===== config.mk =====
export PLATFORM = ihp-sg13g2
export DESIGN_NAME = uart_cmd_parser
export DESIGN_NICKNAME = d
export VERILOG_FILES = /design/src/rtl/uart_pkg.sv /design/src/rtl/ascii_hex_nibble.sv /design/src/rtl/uart_cmd_parser.sv
export SDC_FILE = /design/constraint.sdc
export NUM_CORES = 1
export LEC_CHECK = 0
export BUFFER_PORTS_ARGS = -buffer_cell sg13g2_buf_2
export CAP_MARGIN = 0
export CORE_MARGIN = 17
export CORE_UTILIZATION = 30
export CTS_CLUSTER_SIZE = 7
export DETAILED_ROUTE_END_ITERATION = 8
export GPL_ROUTABILITY_DRIVEN = 0
export GPL_TIMING_DRIVEN = 0
export MAX_ROUTING_LAYER = Metal4
export PLACE_DENSITY = 0.46
export SYNTH_ARGS = -nofsm -noshare
export SYNTH_HDL_FRONTEND = slang
export SYNTH_SLANG_ARGS = --single-unit

===== constraint.sdc =====
create_clock -name CLK -period 1.6 [get_ports CLK]
set_input_delay 0.08 -clock CLK [delete_from_list [all_inputs] [get_ports CLK]]
set_output_delay 0.08 -clock CLK [all_outputs]
set_load 0.005 [all_outputs]

===== src/rtl/uart_pkg.sv =====
// Shared definitions for the UART-side blocks: ASCII control characters and
// the command parser state encoding.
package uart_pkg;

  localparam logic [7:0] CHAR_CR = 8'h0D;
  localparam logic [7:0] CHAR_LF = 8'h0A;
  localparam logic [7:0] CHAR_SP = 8'h20;

  typedef enum logic [1:0] {
    ST_IDLE    = 2'd0,
    ST_ARG     = 2'd1,
    ST_DISCARD = 2'd2
  } parser_state_e;

endpackage


===== src/rtl/ascii_hex_nibble.sv =====
// Combinational ASCII classifier: hex digit decode and letter upper-casing.
// Shared between the RX command parser and the TX hex formatter.
module ascii_hex_nibble #(
  parameter bit LOWER_OK = 1'b1
) (
  input  logic [7:0] data_i,
  output logic       is_hex,
  output logic [3:0] nibble,
  output logic       is_letter,
  output logic [7:0] upper
);

  // Hex digit decode; letters A-F/a-f share the low nibble offset of 9
  always_comb begin
    is_hex = 1'b0;
    nibble = 4'h0;
    if (data_i >= 8'h30 && data_i <= 8'h39) begin
      is_hex = 1'b1;
      nibble = data_i[3:0];
    end else if (data_i >= 8'h41 && data_i <= 8'h46) begin
      is_hex = 1'b1;
      nibble = data_i[3:0] + 4'd9;
    end else if (LOWER_OK && data_i >= 8'h61 && data_i <= 8'h66) begin
      is_hex = 1'b1;
      nibble = data_i[3:0] + 4'd9;
    end else begin
      is_hex = 1'b0;
      nibble = 4'h0;
    end
  end

  // Letter detection with lowercase folded to uppercase when allowed
  always_comb begin
    is_letter = 1'b0;
    upper     = data_i;
    if (data_i >= 8'h41 && data_i <= 8'h5A) begin
      is_letter = 1'b1;
      upper     = data_i;
    end else if (LOWER_OK && data_i >= 8'h61 && data_i <= 8'h7A) begin
      is_letter = 1'b1;
      upper     = data_i - 8'h20;
    end else begin
      is_letter = 1'b0;
      upper     = data_i;
    end
  end

endmodule


===== src/rtl/uart_cmd_parser.sv =====
// Assembles "<letter><hex digits><CR|LF>" lines from received bytes into a
// one-cycle command strobe; malformed lines give one error strobe.
module uart_cmd_parser
  import uart_pkg::*;
#(
  parameter int unsigned MAX_DIGITS = 4,
  parameter bit          LOWER_OK   = 1'b1,
  localparam int unsigned ARG_W     = 4 * MAX_DIGITS,
  localparam int unsigned CNT_W     = $clog2(MAX_DIGITS + 1)
) (
  input  logic             CLK,
  input  logic             RST,
  input  logic             RX_VALID,
  input  logic [7:0]       RX_DATA,
  output logic             CMD_VALID,
  output logic [7:0]       CMD,
  output logic [ARG_W-1:0] ARG,
  output logic [CNT_W-1:0] ARG_DIGITS,
  output logic             ERR
);

  localparam logic [CNT_W-1:0] MAX_CNT = CNT_W'(MAX_DIGITS);

  parser_state_e    state_q, state_d;
  logic [7:0]       letter_q, letter_d;
  logic [ARG_W-1:0] acc_q, acc_d;
  logic [CNT_W-1:0] cnt_q, cnt_d;
  logic             cmd_valid_q, cmd_valid_d;
  logic             err_q, err_d;
  logic [7:0]       cmd_q, cmd_d;
  logic [ARG_W-1:0] arg_q, arg_d;
  logic [CNT_W-1:0] arg_digits_q, arg_digits_d;

  logic       is_hex, is_letter, is_term, is_blank;
  logic [3:0] nibble;
  logic [7:0] upper;

  ascii_hex_nibble #(.LOWER_OK(LOWER_OK)) u_classify (
    .data_i    (RX_DATA),
    .is_hex    (is_hex),
    .nibble    (nibble),
    .is_letter (is_letter),
    .upper     (upper)
  );

  assign is_term  = (RX_DATA == CHAR_CR) || (RX_DATA == CHAR_LF);
  assign is_blank = (RX_DATA == CHAR_SP);

  // Next-state and output logic; nothing moves unless a byte is offered
  always_comb begin
    state_d      = state_q;
    letter_d     = letter_q;
    acc_d        = acc_q;
    cnt_d        = cnt_q;
    cmd_valid_d  = 1'b0;
    err_d        = 1'b0;
    cmd_d        = cmd_q;
    arg_d        = arg_q;
    arg_digits_d = arg_digits_q;
    if (RX_VALID) begin
      case (state_q)
        ST_IDLE: begin
          if (is_term || is_blank) begin
            state_d = ST_IDLE;
          end else if (is_letter) begin
            letter_d = upper;
            acc_d    = {ARG_W{1'b0}};
            cnt_d    = {CNT_W{1'b0}};
            state_d  = ST_ARG;
          end else begin
            err_d   = 1'b1;
            state_d = ST_DISCARD;
          end
        end
        ST_ARG: begin
          // Hex is tested before anything else: A-F are letters too
          if (is_hex) begin
            if (cnt_q < MAX_CNT) begin
              acc_d = (acc_q << 4) | ARG_W'(nibble);
              cnt_d = cnt_q + CNT_W'(1);
            end else begin
              err_d   = 1'b1;
              state_d = ST_DISCARD;
            end
          end else if (is_blank) begin
            state_d = ST_ARG;
          end else if (is_term) begin
            cmd_valid_d  = 1'b1;
            cmd_d        = letter_q;
            arg_d        = acc_q;
            arg_digits_d = cnt_q;
            state_d      = ST_IDLE;
          end else begin
            err_d   = 1'b1;
            state_d = ST_DISCARD;
          end
        end
        ST_DISCARD: begin
          if (is_term) begin
            state_d = ST_IDLE;
          end else begin
            state_d = ST_DISCARD;
          end
        end
        default: state_d = ST_IDLE;
      endcase
    end else begin
      state_d = state_q;
    end
  end

  // State and output registers; reset drops any byte offered in the same cycle
  always_ff @(posedge CLK) begin
    if (RST) begin
      state_q      <= ST_IDLE;
      letter_q     <= 8'h00;
      acc_q        <= {ARG_W{1'b0}};
      cnt_q        <= {CNT_W{1'b0}};
      cmd_valid_q  <= 1'b0;
      err_q        <= 1'b0;
      cmd_q        <= 8'h00;
      arg_q        <= {ARG_W{1'b0}};
      arg_digits_q <= {CNT_W{1'b0}};
    end else begin
      state_q      <= state_d;
      letter_q     <= letter_d;
      acc_q        <= acc_d;
      cnt_q        <= cnt_d;
      cmd_valid_q  <= cmd_valid_d;
      err_q        <= err_d;
      cmd_q        <= cmd_d;
      arg_q        <= arg_d;
      arg_digits_q <= arg_digits_d;
    end
  end

  assign CMD_VALID  = cmd_valid_q;
  assign ERR        = err_q;
  assign CMD        = cmd_q;
  assign ARG        = arg_q;
  assign ARG_DIGITS = arg_digits_q;

endmodule


; Yosys cells after proc, flatten, opt, wreduce, memory -nomap -nowiden
; Cells that the tools add are included.
[word_totals]
ff_bits = 58
word_cells = 87
[op_classes]
muxes = 35
n_lt_le_gt_ge = 9
reduce_logical = 15
addsub = 3
n_eq_ne = 10
n_bitwise = 6
[op_table]
columns = cell, count
row1 = $mux W16, 4
row2 = $le A8 B7 Y1 const B, 4
row3 = $pmux W16 S2, 1
row4 = $eq A8 B4 Y1 const B, 2
row5 = $ge A8 B7 Y1 const B, 2
row6 = $mux W8, 2
row7 = $or A16 B4 Y16, 1
row8 = $mux W1, 12
row9 = $mux W2, 6
row10 = $mux W3, 4
row11 = $mux W4, 3
row12 = $eq A8 B6 Y1 const B, 1
row13 = $ge A8 B6 Y1 const B, 1
row14 = $le A8 B6 Y1 const B, 1
row15 = $ne A2 B2 Y1 const B, 4
row16 = $sub A8 B6 Y8 const B, 1
row17 = $pmux W2 S3, 1
row18 = $pmux W3 S2, 1
row19 = $reduce_and A6 Y1, 1
row20 = $logic_and A1 B1 Y1, 5
row21 = $not A1 Y1, 5
row22 = $reduce_and A5 Y1, 1
row23 = $reduce_or A5 Y1, 1
row24 = $add A4 B4 Y4 const B, 1
row25 = other kinds (12), 13

; Logic depth before layout (Yosys ltp)
[depth]
word_depth = 9
ltp_mapped = 9
mapped_depth_nobuf = 6

; Cells and area by module
; Synthesis repeated with hierarchy kept, for this count alone.
[hier_totals]
hier_cells = 339
area_unflattened_um2 = 5392.4
[by_module_without_submodules]
columns = mod, cells_each, seq_area_each_um2, instances, area_per_inst_um2
row1 = uart_cmd_parser, 292, 2841.4, 1, 4944.2
row2 = ascii_hex_nibble, 47, 0.0, 1, 448.2

; Worst setup path after synthesis
; Ideal clock, no wire load.
[synth_path]
kind = input-to-reg
from = input port RX_DATA[0]
to = register letter_q[0]
required_ns = 1.476
path_slack_ns = 0.466
n_path_buf = 2
setup_ns = 0.124
arrival_time_ns = 1.010
path_stages = 8
path_cell_list = buf_8 a21o_1 a221oi_1 nand2b_2 or2_1 buf_4 mux2_1 nor2b_1
[synth_between]
elab_chain_len = 5
word_cells_on_any_way = 18
classes_between = add/sub: 1 / order compare: 4 / eq/ne: 3 / mux: 4 / bitwise: 1 / reduce/logical: 5
[synth_rtl]
columns = item, line
row1 = from (decl), uart_cmd_parser.sv:14  ; input logic [7:0] RX_DATA,
row2 = $ge A8 B7 Y1 (tied with other cells), ascii_hex_nibble.sv:39  ; end else if (LOWER_OK && data_i >= 8'h61 && data_i <= 8'h7A) begin
row3 = $logic_and A1 B1 Y1 or $logic_or A1 B1 Y1 (tied branches), "ascii_hex_nibble.sv:39, uart_cmd_parser.sv:46"
row4 = $mux W1 or $logic_or A1 B1 Y1 (tied branches), "ascii_hex_nibble.sv:39, uart_cmd_parser.sv:63"
row5 = $mux W1 or $not A1 Y1 (tied branches), --
row6 = $reduce_and A4 Y1 (no line), --
row7 = to (signal assigned), uart_cmd_parser.sv:126  ; letter_q <= letter_d;
row8 = to (decl), uart_cmd_parser.sv:25  ; logic [7:0] letter_q, letter_d;
; Several ways; a longest one is shown, not always the timed one.
; A chain may end at the register's enable or synchronous reset.

; Worst setup path after layout
[layout_path]
from = input port RX_DATA[0]
to = register cmd_q[1], in the netlist CMD[1]
[layout_between]
elab_chain_len = 7
word_cells_on_any_way = 19
classes_between = order compare: 6 / eq/ne: 3 / mux: 3 / bitwise: 2 / reduce/logical: 5
[layout_rtl]
columns = item, line
row1 = $ge A8 B7 Y1 or $le A8 B7 Y1 (tied branches), ascii_hex_nibble.sv:23  ; end else if (LOWER_OK && data_i >= 8'h61 && data_i <= 8'h66) begin
row2 = $logic_and A1 B1 Y1, ascii_hex_nibble.sv:23
row3 = $mux W1, ascii_hex_nibble.sv:23
row4 = $mux W1, ascii_hex_nibble.sv:20  ; end else if (data_i >= 8'h41 && data_i <= 8'h46) begin
row5 = $mux W1, ascii_hex_nibble.sv:17  ; if (data_i >= 8'h30 && data_i <= 8'h39) begin
row6 = $not A1 Y1 (no line), --
row7 = $reduce_and A5 Y1 (no line) (*), --
row8 = to (signal assigned), uart_cmd_parser.sv:131  ; cmd_q <= cmd_d;
row9 = to (decl), uart_cmd_parser.sv:30  ; logic [7:0] cmd_q, cmd_d;
; Mark *: on every way between the ends. The rest lies on a longest branch, timed or not.

==> impl_metrics.py <==
metrics = {
    "routing": {
        "routedWlPerCell_um": 23.31,
        "drt_iter0_markers": 68,
        "num_vias": 2293,
        "drt-total-wl_um": 10090,
        "vias_per_cell": 5.296,
        "first_pass_iters": 4,
        "ant_nets": 0,
        "drc_errors": 0,
    },
    "outcome": {
        "status": "finished with violations",
        "violations": "max-fanout violations",
    },
    "yosys": {
        "syn_area_um2": 5100,
        "ys_ff_latch": 58,
        "postSynthCellCount": 295,
        "ys_seq_area_share_pct": 55.71,
        "syn_avg_cell_area_um2": 17.29,
        "yosys_warnings": 1,
        "synth_cell_types": 30,
    },
    "global_routing": {
        "gr-total-overflow": 0,
        "antenna_found_initial": 0,
        "grt_pass1_vias": 2435,
        "grt.total_usage_pct": 7.323,
        "grt_max_degree": 17,
        "grt_pass1_wl_um": 15520,
    },
    "placement": {
        "dpl.cell_count": 407,
        "port_buffers": 37,
        "dp_hpwl_um": 7711,
        "dpl_cell_area_um2": 5980,
    },
    "layout": {
        "fin_cells": 433,
        "final_cell_mix": "nand2_1, dfrbpq_1, tiehi",
        "final_util_pct": 39.83,
        "area_growth_pct": 26.72,
        "diodes": 0,
        "ff_latch_area_um2": 2841,
        "final_area_um2": 6463,
        "drive_above_1_share_pct": 17.55,
        "multi_input_area_um2": 1980,
        "layout_commonest_cell": "nand2_1",
        "num-nets-final": 440,
        "fillCellCount": 1052,
    },
    "sta": {
        "rsz0062_at_grt": "false",
        "final_hold_viol_count": 0,
        "final-setup-viol-count": 0,
        "min_period_over_period_pct": 89.73,
        "hold_ws_ns": 0.01859,
        "slew_violations": 0,
        "fmax_mhz": 696.5,
        "worstMarginPinSlew_ns": 0.4268,
        "drv_fanout": 1,
        "skew_ns": 0.007150,
        "relSlewSlack_pct": 82.98,
        "finalCriticalPeriod_ns": 1.436,
    },
    "die": {
        "die_w_um": 164.4,
        "row_count": 33,
        "die_area_um2": 27020,
        "die_height_um": 164.4,
        "n_tap_cell": 0,
        "initial_utilization_pct": 31.43,
        "io_pins": 40,
        "core_um2": 16230,
    },
    "critical_path": {
        "critical_path.max_fanout": 8,
        "crit_required_ns": 1.79,
        "worst_path_max_delay_cell": "nor2b_1",
        "start_kind": "input pin",
        "worstPathArrival_ns": 1.63,
        "critPathMaxStageDelay_ns": 0.20,
        "endpoint_kind": "flip-flop",
        "critPathBufInv": 7,
        "path_cells": "buf_2 -> buf_8 -> buf_1 -> nor2b_1 -> a22oi_1 -> nand3b_1 -> buf_4 -> nor2_2 -> buf_2 -> buf_8 -> buf_1 -> nand2_1 -> a21oi_1",
        "crit_type": "input pin to flip-flop",
        "crit_family": "buffers and inverters",
    },
    "power_and_ir_drop": {
        "vdd_drop_max_mv": 11.96,
        "leakagePower_nw": 633.6,
        "power_density_nw_per_um2": 512.2,
    },
    "cts": {
        "clk_pin_slew_ns": 0.03,
        "root_buffer": "buf_4",
        "clockBufferDepth": 2,
        "cts_sinks": 58,
        "cts_made_buffers": 17,
        "insertion_delay_ns": 0.33,
        "htreeDepth": 4,
        "cts_tree": "done",
    },
    "run": {
        "cap_violations": 0,
    },
    "worst_hold_path": {
        "hp-class": "input pin to flip-flop",
    },
}
-- power breakdown --
| part | total [mW] | internal (mW) | switching (mW) |
|---|---|---|---|
| Clock | 1.20 | 0.762 | 0.433 |
| Combinational | 0.138 | 0.0549 | 0.0834 |
| Sequential | 1.98 | 1.97 | 0.00424 |
-- through the flow --
stage          worst slack [ns]  power [mW]  TNS, ns
6_report                 0.1643       3.310        0
4_1_cts                 0.02115       3.347        0
2_1_floorplan            0.4660       2.084        0
3_5_place_dp            -0.3542       2.130   -7.375
5_1_grt                 0.01303       3.436        0
3_3_place_gp             0.1017       2.122        0
-- synth_stat cells (all sizes together) --
cell	count	area [um2]
nor4	8	108.9
o21ai	10	90.72
nand3	2	18.14
buf	18	241.3
a21oi	40	368.3
nand3b	2	25.40
dfrbpq	58	2841
inv	7	38.10
nor2	8	61.69
mux2	5	90.72
nand2	68	493.5
or2	4	36.29
a21o	14	177.8
tiehi	1	7.258
nand2b	7	68.95
and2	18	163.3
and4	1	14.52
a22oi	3	32.55
nand4	1	10.89
or3	2	25.40
nor3	4	36.29
nor2b	10	90.72
a221oi	4	58.06
-- cell type report --
type / count / share of cell area [%]
buffer: 18 / 3.734
clock buffer: 17 / 6.064
clock inverter: 6 / 0.5053
inverter: 7 / 0.5896
multi-input combinational: 211 / 30.63
sequential: 58 / 43.96
tie: 58 / 6.513
timing repair buffer: 58 / 8.001
-- state kept, by name, indices dropped and copies added (netlist names) --
name	cells
acc_q	16
ARG	16
ERR	1
CMD	8
state_q	2
CMD_VALID	1
ARG_DIGITS	3
cnt_q	3
letter_q	8
-- cell families (layout without fill, tap and decap cells) --
family | after synthesis | count (layout) | synth area share (%)
flip-flops | 58 | 58 | 55.71
AO/OA/AOI/OAI | 71 | 71 | 14.26
buffers and inverters | 25 | 106 | 5.479
AND/OR/NAND/NOR | 135 | 135 | 22.63
other | 1 | 58 | 0.1423
multiplexers | 5 | 5 | 1.779
-- what timing repair did --
action,in CTS,in global routing
resized for setup,2,2
setup endpoints to repair,8,17
hold endpoints to repair,2,1
setup buffers,0,1
gates cloned,0,0
hold buffers,1,1
-- layer usage --
layer   track usage, %  routed length, um  vias to the layer above
Metal1               -                  -                     1256
Metal2           12.25               5197                     1011
Metal3           9.179               4761                       26
Metal4               0                133                        0
Metal5               -                  0                        -
-- worst paths after layout --
check         startpoint     endpoint  slack [ns]  cells after the start
max           RX_DATA[0]       CMD[1]        0.16                     13
max reg2reg   state_q[0]       CMD[1]        0.25                      8
min reg2reg  letter_q[7]  letter_q[7]        0.27                      1
min                  RST  letter_q[5]        0.02                      3
-- tightest hold or removal path: stages --
cell and delay [ns]:
buf_1 0.07, nor2b_1 0.08, and2_1 0.08
Note: power is estimated with default switching activity, not from simulation.
